### config.mk
export PLATFORM = asap7
export DESIGN_NAME = sync_buck_pwm_ctrl_flat
export DESIGN_NICKNAME = d
export VERILOG_FILES = /design/src/rtl/sync_buck_pwm_ctrl_pkg.sv /design/src/rtl/sync_buck_pwm_ctrl_if.sv /design/src/rtl/sync_buck_pwm_ctrl_adc_conv_seq.sv /design/src/rtl/sync_buck_pwm_ctrl.sv /design/src/flat_wrapper.sv
export SDC_FILE = /design/constraint.sdc
export NUM_CORES = 1
export LEC_CHECK = 0
export BUFFER_PORTS_ARGS = -buffer_cell BUFx2_ASAP7_75t_R
export CAP_MARGIN = 20
export CORE_UTILIZATION = 60
export CORNER = TC
export CTS_CLUSTER_SIZE = 16
export DETAILED_ROUTE_END_ITERATION = 12
export PLACE_DENSITY = 0.89
export SLEW_MARGIN = 25
export SYNTH_ARGS = -nofsm -noshare
export SYNTH_HDL_FRONTEND = slang
export SYNTH_SLANG_ARGS = --single-unit
### constraint.sdc
# times in ps, capacitances in fF
create_clock -name clk -period 335 [get_ports clk]
set_input_delay 67 -clock clk [delete_from_list [all_inputs] [get_ports clk]]
set_output_delay 67 -clock clk [all_outputs]
set_load 5 [all_outputs]
### src/rtl/sync_buck_pwm_ctrl_pkg.sv
// Shared state encodings and elaboration helpers for the synchronous buck PWM controller.
package sync_buck_pwm_ctrl_pkg;

  typedef enum logic [2:0] {
    ADC_IDLE,
    ADC_CONV,
    ADC_WAIT_HI,
    ADC_WAIT_LO,
    ADC_READ
  } adcState_t;

  typedef enum logic [2:0] {
    PWM_OFF,
    PWM_HS,
    PWM_DT1,
    PWM_LS,
    PWM_DT2
  } pwmState_t;

  function automatic int clampDuty(input int value, input int lo, input int hi);
    if (value < lo) return lo;
    if (value > hi) return hi;
    return value;
  endfunction

  // LS must keep at least one clock after both deadtimes at maximum duty.
  function automatic bit dutyMaxOk(input int cntW, input int deadtime, input int dutyMax);
    return dutyMax <= (2 ** cntW) - 2 * deadtime - 1;
  endfunction

  function automatic int maxOf3(input int a, input int b, input int c);
    int m;
    m = (a > b) ? a : b;
    return (m > c) ? m : c;
  endfunction

endpackage

### src/rtl/sync_buck_pwm_ctrl_if.sv
// Parallel ADC pin bundle: conversion start, busy, active-low read strobe and data.
interface sync_buck_pwm_ctrl_if #(
  parameter int ADC_W = 8
);
  logic             conv_start;
  logic             rd_cs;
  logic             busy;
  logic [ADC_W-1:0] adc_data;

  modport master (output conv_start, output rd_cs, input busy, input adc_data);
  modport slave  (input conv_start, input rd_cs, output busy, output adc_data);
endinterface

### src/rtl/sync_buck_pwm_ctrl_adc_conv_seq.sv
// Heartbeat-driven ADC conversion sequencer with busy timeout; latches the sample on the last read cycle.
//  state       | meaning
//  ADC_IDLE    | waiting for heartbeat request
//  ADC_CONV    | conv_start high for CONV_PW clocks
//  ADC_WAIT_HI | waiting for busy to rise
//  ADC_WAIT_LO | waiting for busy to fall
//  ADC_READ    | rd_cs low for RD_PW clocks
module sync_buck_pwm_ctrl_adc_conv_seq
  import sync_buck_pwm_ctrl_pkg::*;
#(
  parameter int ADC_W   = 8,
  parameter int HB_TIME = 1024,
  parameter int CONV_PW = 10,
  parameter int RD_PW   = 10,
  parameter int BUSY_TO = 255
) (
  input  logic                 clk,
  input  logic                 reset,
  input  logic                 enable,
  sync_buck_pwm_ctrl_if.master adc,
  output logic [ADC_W-1:0]     sample,
  output logic                 sampleValid,
  output logic                 adcTimeout
);
  localparam int TMR_W = $clog2(maxOf3(CONV_PW, RD_PW, BUSY_TO) + 1);
  localparam int HB_W  = $clog2(HB_TIME + 1);

  adcState_t        state, stateNext;
  logic [TMR_W-1:0] tmr, tmrNext;
  logic [HB_W-1:0]  hbCnt;
  logic             hbReq, tc, latchNow, timeoutNow;
  logic             convStartC, rdCsC;

  assign hbReq = enable && (hbCnt == '0) && (state == ADC_IDLE);
  assign tc    = (tmr == '0);

  always_ff @(posedge clk) begin
    if (reset) begin
      state <= ADC_IDLE;
      tmr   <= '0;
    end else begin
      state <= stateNext;
      tmr   <= tmrNext;
    end
  end

  always_comb begin
    stateNext  = state;
    tmrNext    = tmr;
    latchNow   = 1'b0;
    timeoutNow = 1'b0;
    case (state)
      ADC_IDLE: begin
        if (hbReq) begin
          stateNext = ADC_CONV;
          tmrNext   = TMR_W'(CONV_PW - 1);
        end
      end
      ADC_CONV: begin
        if (tc) begin
          stateNext = ADC_WAIT_HI;
          tmrNext   = TMR_W'(BUSY_TO - 1);
        end else tmrNext = tmr - TMR_W'(1);
      end
      ADC_WAIT_HI: begin
        if (adc.busy) begin
          stateNext = ADC_WAIT_LO;
          tmrNext   = TMR_W'(BUSY_TO - 1);
        end else if (tc) begin
          stateNext  = ADC_IDLE;
          timeoutNow = 1'b1;
        end else tmrNext = tmr - TMR_W'(1);
      end
      ADC_WAIT_LO: begin
        if (!adc.busy) begin
          stateNext = ADC_READ;
          tmrNext   = TMR_W'(RD_PW - 1);
        end else if (tc) begin
          stateNext  = ADC_IDLE;
          timeoutNow = 1'b1;
        end else tmrNext = tmr - TMR_W'(1);
      end
      ADC_READ: begin
        if (tc) begin
          stateNext = ADC_IDLE;
          latchNow  = 1'b1;
        end else tmrNext = tmr - TMR_W'(1);
      end
      default: stateNext = ADC_IDLE;
    endcase
    // Disable aborts any conversion or read in flight.
    if (!enable) begin
      stateNext  = ADC_IDLE;
      tmrNext    = '0;
      latchNow   = 1'b0;
      timeoutNow = 1'b0;
    end
  end

  always_comb begin
    convStartC = (state == ADC_CONV);
    rdCsC      = (state != ADC_READ);
  end

  assign adc.conv_start = convStartC;
  assign adc.rd_cs      = rdCsC;

  always_ff @(posedge clk) begin
    if (reset) begin
      hbCnt       <= '0;
      sample      <= '0;
      sampleValid <= 1'b0;
      adcTimeout  <= 1'b0;
    end else begin
      sampleValid <= latchNow;
      adcTimeout  <= timeoutNow;
      if (latchNow) sample <= adc.adc_data;
      if (!enable) hbCnt <= '0;
      else if (hbCnt == HB_W'(HB_TIME - 1)) hbCnt <= '0;
      else hbCnt <= hbCnt + HB_W'(1);
    end
  end

endmodule

### src/rtl/sync_buck_pwm_ctrl.sv
// Synchronous buck controller: ADC-derived duty target, deadtime-protected PWM and fault latch.
// Build macro PWM_SOFTSTART_EN slews duty one count per period toward the target.
//  state   | meaning
//  PWM_OFF | gates off (disabled, fault or reset)
//  PWM_HS  | high-side on for duty clocks
//  PWM_DT1 | deadtime after high-side
//  PWM_LS  | low-side on for the rest of the period
//  PWM_DT2 | deadtime before the next high-side
module sync_buck_pwm_ctrl
  import sync_buck_pwm_ctrl_pkg::*;
#(
  parameter int CNT_W    = 8,
  parameter int ADC_W    = 8,
  parameter int DEADTIME = 5,
  parameter int DUTY_MIN = 3,
  parameter int DUTY_MAX = 240,
  parameter int HB_TIME  = 1024,
  parameter int CONV_PW  = 10,
  parameter int RD_PW    = 10,
  parameter int BUSY_TO  = 255
) (
  input  logic                 clk,
  input  logic                 reset,
  input  logic                 enable,
  input  logic                 fault_in,
  sync_buck_pwm_ctrl_if.master adc,
  output logic                 gate_hs,
  output logic                 gate_ls,
  output logic [CNT_W-1:0]     duty,
  output logic                 sample_valid,
  output logic                 adc_timeout,
  output logic                 fault_latched
);
  localparam int PER     = 2 ** CNT_W;
  localparam int LS_BASE = PER - 2 * DEADTIME - 1;

  if (!dutyMaxOk(CNT_W, DEADTIME, DUTY_MAX)) begin : g_dutyMaxCheck
    $error("DUTY_MAX exceeds PER-2*DEADTIME-1");
  end

  logic [ADC_W-1:0] sample;
  logic [CNT_W-1:0] scaled, target, dutyNew;
  pwmState_t        pwmState, pwmStateNext;
  logic [CNT_W-1:0] pwmTmr, pwmTmrNext;
  logic             tc, loadDuty, gateHsNext, gateLsNext;

  sync_buck_pwm_ctrl_adc_conv_seq #(
    .ADC_W  (ADC_W),
    .HB_TIME(HB_TIME),
    .CONV_PW(CONV_PW),
    .RD_PW  (RD_PW),
    .BUSY_TO(BUSY_TO)
  ) u_adcConvSeq (
    .clk        (clk),
    .reset      (reset),
    .enable     (enable),
    .adc        (adc),
    .sample     (sample),
    .sampleValid(sample_valid),
    .adcTimeout (adc_timeout)
  );

  if (ADC_W > CNT_W) begin : g_scaleDown
    assign scaled = sample[ADC_W-1 -: CNT_W];
  end else begin : g_scaleExt
    assign scaled = CNT_W'(sample);
  end

  assign target = CNT_W'(clampDuty(int'(scaled), DUTY_MIN, DUTY_MAX));

  always_comb begin
`ifdef PWM_SOFTSTART_EN
    if (pwmState == PWM_OFF) dutyNew = CNT_W'(DUTY_MIN);
    else if (duty < target)  dutyNew = duty + CNT_W'(1);
    else if (duty > target)  dutyNew = duty - CNT_W'(1);
    else                     dutyNew = duty;
`else
    dutyNew = target;
`endif
  end

  assign tc = (pwmTmr == '0);

  always_ff @(posedge clk) begin
    if (reset) begin
      pwmState <= PWM_OFF;
      pwmTmr   <= '0;
      gate_hs  <= 1'b0;
      gate_ls  <= 1'b0;
    end else begin
      pwmState <= pwmStateNext;
      pwmTmr   <= pwmTmrNext;
      gate_hs  <= gateHsNext;
      gate_ls  <= gateLsNext;
    end
  end

  // Phase lengths sum to PER: duty + DEADTIME + (PER-duty-2*DEADTIME) + DEADTIME.
  always_comb begin
    pwmStateNext = pwmState;
    pwmTmrNext   = pwmTmr;
    loadDuty     = 1'b0;
    case (pwmState)
      PWM_OFF: begin
        pwmStateNext = PWM_HS;
        pwmTmrNext   = dutyNew - CNT_W'(1);
        loadDuty     = 1'b1;
      end
      PWM_HS: begin
        if (tc) begin
          pwmStateNext = PWM_DT1;
          pwmTmrNext   = CNT_W'(DEADTIME - 1);
        end else pwmTmrNext = pwmTmr - CNT_W'(1);
      end
      PWM_DT1: begin
        if (tc) begin
          pwmStateNext = PWM_LS;
          pwmTmrNext   = CNT_W'(LS_BASE) - duty;
        end else pwmTmrNext = pwmTmr - CNT_W'(1);
      end
      PWM_LS: begin
        if (tc) begin
          pwmStateNext = PWM_DT2;
          pwmTmrNext   = CNT_W'(DEADTIME - 1);
        end else pwmTmrNext = pwmTmr - CNT_W'(1);
      end
      PWM_DT2: begin
        if (tc) begin
          pwmStateNext = PWM_HS;
          pwmTmrNext   = dutyNew - CNT_W'(1);
          loadDuty     = 1'b1;
        end else pwmTmrNext = pwmTmr - CNT_W'(1);
      end
      default: pwmStateNext = PWM_OFF;
    endcase
    if (!enable || fault_in || fault_latched) begin
      pwmStateNext = PWM_OFF;
      pwmTmrNext   = '0;
      loadDuty     = 1'b0;
    end
  end

  always_comb begin
    gateHsNext = (pwmStateNext == PWM_HS);
    gateLsNext = (pwmStateNext == PWM_LS);
  end

  always_ff @(posedge clk) begin
    if (reset) begin
      duty          <= CNT_W'(DUTY_MIN);
      fault_latched <= 1'b0;
    end else begin
      if (loadDuty) duty <= dutyNew;
      if (!enable) fault_latched <= 1'b0;
      else if (fault_in) fault_latched <= 1'b1;
    end
  end

endmodule

### src/flat_wrapper.sv
// flat-port wrapper written by rule: the top's interface ports become plain ports
module sync_buck_pwm_ctrl_flat import sync_buck_pwm_ctrl_pkg::*;
#(
  parameter int CNT_W    = 8,
  parameter int ADC_W    = 8,
  parameter int DEADTIME = 5,
  parameter int DUTY_MIN = 3,
  parameter int DUTY_MAX = 240,
  parameter int HB_TIME  = 1024,
  parameter int CONV_PW  = 10,
  parameter int RD_PW    = 10,
  parameter int BUSY_TO  = 255
)
  (clk, reset, enable, fault_in, gate_hs, gate_ls, duty, sample_valid, adc_timeout, fault_latched, adc_conv_start, adc_rd_cs, adc_busy, adc_adc_data);
  sync_buck_pwm_ctrl_if #(.ADC_W(ADC_W)) adc_i ();
  input  logic clk;
  input  logic reset;
  input  logic enable;
  input  logic fault_in;
  output logic gate_hs;
  output logic gate_ls;
  output logic [CNT_W-1:0] duty;
  output logic sample_valid;
  output logic adc_timeout;
  output logic fault_latched;
  output wire logic [$bits(adc_i.conv_start)-1:0] adc_conv_start;
  output wire logic [$bits(adc_i.rd_cs)-1:0] adc_rd_cs;
  input wire logic [$bits(adc_i.busy)-1:0] adc_busy;
  input wire logic [$bits(adc_i.adc_data)-1:0] adc_adc_data;
  assign adc_conv_start = adc_i.conv_start;
  assign adc_rd_cs = adc_i.rd_cs;
  assign adc_i.busy = adc_busy;
  assign adc_i.adc_data = adc_adc_data;
  sync_buck_pwm_ctrl #(.CNT_W(CNT_W), .ADC_W(ADC_W), .DEADTIME(DEADTIME), .DUTY_MIN(DUTY_MIN), .DUTY_MAX(DUTY_MAX), .HB_TIME(HB_TIME), .CONV_PW(CONV_PW), .RD_PW(RD_PW), .BUSY_TO(BUSY_TO)) u_core (.clk(clk), .reset(reset), .enable(enable), .fault_in(fault_in), .adc(adc_i), .gate_hs(gate_hs), .gate_ls(gate_ls), .duty(duty), .sample_valid(sample_valid), .adc_timeout(adc_timeout), .fault_latched(fault_latched));
endmodule
==> key figures, run 1 <==
Logic synthesis
  – Area leader, netlist: DFFHQNx1
  – Count of cell types in the netlist: 39
  – Async SR Flop Fraction: 0%
  – Synth Register Bits: 54
  – Synth top area cells: DFFHQNx1 33%, NAND2x1 6.8%, OA211x2 6.6%
  – Synth Instances: roughly 380
  – Adder-Cell Fraction of Synth Area: 0.552%
  – YS warnings: 1
  – Syn Nets: 390
  – Seq/Total Area, Yosys: 33.1%
  – Area share of the largest cell type after synthesis: 33.1%
  – Compound-cell area share of the yosys netlist: approximately a quarter
  – Top_reg_cell synth: DFFHQNx1
  – Xor and xnor fraction of the mapped netlist area: 5.74%
  – Mapped cell area: 47.5 sq um
  – Simple-Gate Fraction of Synth Area: 28.2%
  – Avg Synthesized Cell Area: 0.126 sq um
  – Largest family of logic cells by synthesized area: simple AND/OR/NAND/NOR gates

STA
  – FMAX: 3130 MHz
  – Fin crit share: 95.4%
  – # setup viols final: 0
  – Final hold vios: 0
  – Setup WS post-layout: 15.3 ps
  – RSZ-0062 raised after global routing: no
  – Post-route setup TNS: 0 ps
  – Final min period: 320 ps
  – Final Skew: 6.95 ps
  – Slew margin rel.: 56.1%
  – Slew @ Worst Pin: 140 ps
  – Worst hold margin: 25.2 ps
  – Pins Over Slew Limit: 0

Floorplan
  – Core Region: 76.5 sq um
  – Die area: roughly 120 sq um
  – Starting density of the core: 62.1%
  – Std cell rows: 32
  – Chip height: 10.9 um
  – Die X: 10.9 um
  – Ports: 28

Global route
  – Largest net degree at the start of global routing: 21
  – Total GRT Usage: under 10%
  – Overflow after GRT: 0
  – First-pass GRT wire length: 1.43 mm
  – Vias in the first global route: 3144

Critical path
  – Critical Path Max Stage Delay: 89 ps
  – Crit-path max FO: 10
  – Setup CP Type: flip-flop to output pin
  – Crit-path cells: INVx1, AND3x1, INVx1, BUFx2
  – Worst EP required: about 270 ps
  – Flop2flop setup slack: between 20 and 30 ps
  – Slowest stage cell, crit path: DFFHQNx1
  – Kind of end point of the critical path: output pin
  – CP Launch Type: flip-flop
  – Most used cell along the critical path: INVx1
  – Worst Path Arrival: 253 ps

Final layout
  – Final #Nets: 420
  – Non-Filler Instances: 471
  – P&R area growth vs syn: 8.84%
  – Ant. Diodes: 0
  – Fill cells: 380
  – Share of cells above drive strength 1: 36.6%
  – Most frequent cells in the layout: 53 x DFFHQNx1, 44 x INVx1, 37 x NAND2x1
  – Most common library cell in the layout ignoring fill and taps: DFFHQNx1

Drt
  – Iteration-0 DRC Markers: 75
  – Via count: 3539
  – DRC viols: 0
  – WL/cell: 1.84 um
  – Vias per std cell: ~7.5
  – WL final: 868 um
  – Remaining antenna violation count: 0
  – Drt pass-1 iters: 4

Status
  – Outcome: completed

Power
  – Power density cells: 6670 nW/um^2
  – Switching share of power: 28.6%
  – Leak Pwr: between 50 and 60 nW
  – Reg power frac: 57.8%
  – Pint: 0.246 mW
  – NetSw: between 0.09 and 0.1 mW
  – VDD IR max: 1.73 mV
  – Comb pwr share: approximately a fifth
  – Power, Total: 0.345 mW
  – Clock share of power: around a quarter

Clock tree
  – Clock sinks: 54
  – Htree depth: 2
  – Worst-skew pair later-pin latency: between 50 and 60 ps
  – CTS tree: built
  – Hold Buf Count CTS: 0
  – Num CTS Buffers: 5
  – CTS root buf: BUFx2
  – Clock transition at path regs: 49 ps
  – CTS Buffer Depth: 2

Hold path
  – HP Class: input pin to flip-flop

Place
  – Input/output buffers: 27
  – Placed Instances: 462
  – GP Congestion: 0.556
  – Detail Placement HPWL: 662 um
  – Post-Place Worst Slack: 31.3 ps

Run
  – Max Cap Viol: 0
[through the flow]
stage / util [%] / area (sq um)
3_5_place_dp: 66.6 / 51.0
6_report: 67.6 / 51.7
4_1_cts: 67.3 / 51.5
5_1_grt: 67.6 / 51.7
2_1_floorplan: - / 47.5
3_3_place_gp: 66.6 / 51.0
[power groups by stage]
stage | Sequential [mW] | Clock (mW) | Combinational (mW)
3_5_place_dp | 0.209 | 0 | 0.0629
6_report | 0.200 | 0.0809 | 0.0646
3_3_place_gp | 0.209 | 0 | 0.0621
2_1_floorplan | 0.207 | 0 | 0.0547
4_1_cts | 0.200 | 0.0816 | 0.0632
5_1_grt | 0.200 | 0.0858 | 0.0672
[worst max-delay path: cells and delay by family (launching register included)]
| kind | cells | cell delay (ps) |
|---|---|---|
| and+or+nand+nor | 1 | 42 |
| DFF | 1 | 89 |
| buffers and inverters | 3 | 61 |
[worst paths after layout]
path / cells after the start / from / endpoint
setup reg to reg: 5 / u_core.pwmTmr[7] / u_core.duty[7]
hold / removal: 2 / reset / u_core.duty[0]
setup / recovery: 4 / u_core.u_adcConvSeq.state[2] / adc_rd_cs
hold reg to reg: 2 / u_core.u_adcConvSeq.hbCnt[10] / u_core.u_adcConvSeq.hbCnt[10]
[cell usage after synthesis (4+ instances only)]
cell,number
BUFx2,16
AND2x2,16
AOI21x1,6
OR2x2,10
XOR2x2,4
OAI21x1,8
NAND2x1,37
XNOR2x2,13
AO221x1,6
AND3x1,26
DFFHQNx1,54
OR3x1,10
AND5x1,9
AO21x1,16
INVx1,44
AO32x1,5
OA21x2,15
OA211x2,27
AND4x1,14
OR4x1,6
NOR2x1,4
[what timing repair did]
action	4_1_cts	5_1_grt
endpoints found under the setup margin	1	1
resized for setup	1	0
setup buffers	0	2
[cell families (layout without fill, tap and decap cells)]
family	Yosys count	in the layout
AOI/OAI and AO/OA	99	99
and+or+nand+nor	141	141
adders and majority gates	2	2
xor gates and xnor gates	17	17
DFF	54	54
buffers and inverters	64	94
[state kept, by name, indices dropped and copies added (netlist names), 3 cells and up]
signal,cells
u_core.pwmState,3
u_core.u_adcConvSeq.state,3
u_core.duty,8
u_core.u_adcConvSeq.hbCnt,11
u_core.u_adcConvSeq.sample,8
u_core.u_adcConvSeq.tmr,8
u_core.pwmTmr,8
[cell type report]
cell class | instances | area, sq um | share of cell area (%)
tap | 64 | 1.87 | 3.61
sequential | 54 | 15.8 | 30.5
clock buffer | 6 | 0.481 | 0.931
multi-input combinational | 259 | 28.2 | 54.6
timing repair buffer | 43 | 3.37 | 6.51
clock inverter | 1 | 0.0729 | 0.141
inverter | 44 | 1.92 | 3.72
[layer usage]
layer  share of wire, %  up-vias  routed length, um  global-route usage, %
M1                    -     1411                  -                      -
M2                   37     1884                324                   20.5
M3                   50      210                438                   18.1
M4                  9.7       34                 84                   2.51
M5                  2.4        0                 21                   2.08
M6                    0        0                  0                      0
M7                    0        -                  0                      0
Power figures use the tool's default switching activity.
==> inputs of run 2 (changes only) <==
--- a/config.mk
+++ b/config.mk
@@ -7,11 +7,12 @@
 export LEC_CHECK = 0
 export BUFFER_PORTS_ARGS = -buffer_cell BUFx2_ASAP7_75t_R
 export CAP_MARGIN = 20
-export CORE_UTILIZATION = 60
+export CORE_UTILIZATION = 62
 export CORNER = TC
+export CTS_BUF_LIST = BUFx2_ASAP7_75t_R BUFx4_ASAP7_75t_R BUFx8_ASAP7_75t_R
 export CTS_CLUSTER_SIZE = 16
 export DETAILED_ROUTE_END_ITERATION = 12
-export PLACE_DENSITY = 0.89
+export PLACE_DENSITY = 0.92
 export SLEW_MARGIN = 25
 export SYNTH_ARGS = -nofsm -noshare
 export SYNTH_HDL_FRONTEND = slang
==> run 2 against run 1 <==
Flip-flop and latch count unchanged. First-iteration DRC count increased by 52%. Critical path depth unchanged. Sequential power about the same. Clock-buffer cell count unchanged. Largest cell class unchanged. Largest power group unchanged.
==> key figures, run 2 (same netlist as run 1, synthesis figures left out) <==
Status
  – Outcome: completed

Power
  – Reg power frac: 57.4% (-0.4 points)
  – Power, Total: 0.348 mW (+0.87%)
  – Comb pwr share: 18.6% (about the same)
  – Switching share of power: 29.3% (+0.76 points)
  – Pint: 0.246 mW (-0.21%)
  – Clock share of power: 24.0% (+0.6 points)
  – NetSw: 0.102 mW (+3.6%)
  – Power density cells: 6730 nW/um^2 (+0.78%)
  – Leak Pwr: 51.1 nW (about the same)
  – VDD IR max: 2.01 mV (+16%)

STA
  – Slew margin rel.: 56.1% (about the same)
  – Worst hold margin: 23.5 ps (-1.74 ps)
  – Post-route setup TNS: 0 ps (unchanged)
  – FMAX: 3100 MHz (-1.0%)
  – Final hold vios: 0 (unchanged)
  – Fin crit share: 96.4% (+0.99 points)
  – Final Skew: 7.30 ps (+0.353 ps)
  – Slew @ Worst Pin: 140 ps (+0.00392 ps)
  – # setup viols final: 0 (unchanged)
  – Setup WS post-layout: 12.0 ps (-3.31 ps)
  – Final min period: 323 ps (+3.31 ps)
  – RSZ-0062 raised after global routing: no
  – Pins Over Slew Limit: 0 (unchanged)

Critical path
  – Worst EP required: 268 ps (about the same)
  – Crit-path max FO: 10 (unchanged)
  – Flop2flop setup slack: 23 ps (-6 ps)
  – Crit-path cells: INVx1, AND3x1, INVx1, BUFx2
  – Setup CP Type: flip-flop to output pin
  – Worst setup path start: u_core.u_adcConvSeq.state[2]
  – Slowest stage cell, crit path: DFFHQNx1
  – Kind of end point of the critical path: output pin
  – Worst Path Arrival: 256 ps (+3 ps)
  – CP Launch Type: flip-flop
  – Critical Path Max Stage Delay: 90 ps (about the same)
  – RR Startpoint: u_core.pwmTmr[7]
  – Most used cell along the critical path: INVx1
  – CP bufs+invs: 3 (unchanged)
  – Worst path top cell family by delay: flip-flops

Global route
  – Largest net degree at the start of global routing: 21 (unchanged)
  – First-pass GRT wire length: 1.45 mm (+1.4%)
  – Total GRT Usage: 9.58% (+0.66 points)
  – Vias in the first global route: 3327 (+5.8%)
  – Overflow after GRT: 0 (unchanged)

Clock tree
  – CTS tree: built
  – Htree depth: 2 (unchanged)
  – Worst-skew pair later-pin latency: 60 ps (about the same)
  – Clock sinks: 54 (unchanged)
  – Num CTS Buffers: 5 (unchanged)
  – CTS Buffer Depth: 2 (unchanged)
  – CTS root buf: BUFx2
  – Clock transition at path regs: 51 ps (+2 ps)

Final layout
  – Most frequent cells in the layout: 53 x DFFHQNx1, 44 x INVx1, 37 x NAND2x1
  – Share of cells above drive strength 1: 36.8% (+0.16 points)
  – P&R area growth vs syn: 8.93% (about the same)
  – Final #Nets: 420 (unchanged)
  – Core Util, Final: 68.9% (+1.3 points)
  – Max FFs per register: 11 (unchanged)
  – Most common library cell in the layout ignoring fill and taps: DFFHQNx1
  – Biggest register: u_core.u_adcConvSeq.hbCnt
  – Ant. Diodes: 0 (unchanged)

Drt
  – M2 wire length: 324 um (unchanged)
  – Iteration-0 DRC Markers: 114 (+52%)
  – Vias per std cell: 7.58 (+0.83%)
  – DRC viols: 0 (unchanged)
  – WL M3: 464 um (+5.9%)
  – Remaining antenna violation count: 0 (unchanged)
  – WL/cell: 1.91 um (+3.7%)
  – M4 routed WL: 93 um (+11%)
  – WL final: 902 um (+3.9%)
  – Via count: 3576 (+1.0%)
  – Drt pass-1 iters: 6 (+2)

Hold path
  – HP Start: reset
  – HP Class: input pin to flip-flop

Place
  – Detail Placement HPWL: 679 um (+2.5%)
  – Post-Place Worst Slack: 27.1 ps (-4.19 ps)
  – Input/output buffers: 27 (unchanged)
  – GP Congestion: 0.600 (+7.9%)

Floorplan
  – Chip height: 10.8 um (-1.3%)
  – Std cell rows: 32 (unchanged)
  – Starting density of the core: 63.2% (+1.2 points)
  – Die area: 116 sq um (-2.6%)
  – Ports: 28 (unchanged)
  – Core Region: 75.1 sq um (-1.8%)
  – Die X: 10.8 um (-1.3%)

Run
  – Max Cap Viol: 0 (unchanged)
-- run 2: cell count changes in the layout (fill, tap and decap cells not counted) --
cell / delta
BUFx2: +1
BUFx4f: -1
INVx4: +1
-- run 2: worst register-to-register path: cells and delay by family, from the launching register on --
family	cells	stage delay (ps)
and+or+nand+nor	3	183
AOI/OAI and AO/OA	2	56
DFF	1	79
-- run 2: metal layers --
metal / track usage, % / part of all wire [%]
M2: 21.3 / 36
M3: 20.6 / 51
M4: 2.76 / 10
M5: 1.68 / 2.3
M6: 0 / 0
M7: 0 / 0
-- run 2: area by class of cell --
type | instances | area, sq um
fillers | 356 | 23.4
inverters | 44 | 1.92
well taps | 64 | 1.87
clock buffers | 6 | 0.437
flip-flops and latches | 54 | 15.8
clock inverters | 2 | 0.160
repair buffers | 43 | 3.37
multi-input cells | 259 | 28.2
-- run 2: worst paths after layout --
path	to	depth (start not counted)
worst max register to register	u_core.duty[2]	5
worst min-delay path	u_core.duty[0]	2
worst max-delay path	adc_rd_cs	4
worst min register to register	u_core.u_adcConvSeq.hbCnt[10]	2
-- run 2: power groups by stage --
stage,clock (mW),combinational (mW),sequential [mW]
2_1_floorplan,0,0.0547,0.207
3_3_place_gp,0,0.0618,0.209
3_5_place_dp,0,0.0627,0.209
4_1_cts,0.0827,0.0629,0.200
5_1_grt,0.0869,0.0674,0.200
6_report,0.0835,0.0648,0.200
-- run 2: per-stage QoR --
| step | cells | area (sq um) |
|---|---|---|
| 6_report | 472 | 51.7 |
| 5_1_grt | 472 | 51.7 |
| 4_1_cts | 468 | 51.4 |
| 3_5_place_dp | 460 | 50.8 |
| 3_3_place_gp | 460 | 50.8 |
| 2_1_floorplan | 377 | 47.5 |
-- run 2: what timing repair did --
item / 4_1_cts / 5_1_grt
setup buffers: 0 / 4
gates resized for setup: 1 / 0
hold buffers: 0 / 0
pin swaps: 0 / 0
setup endpoints to repair: 1 / 1
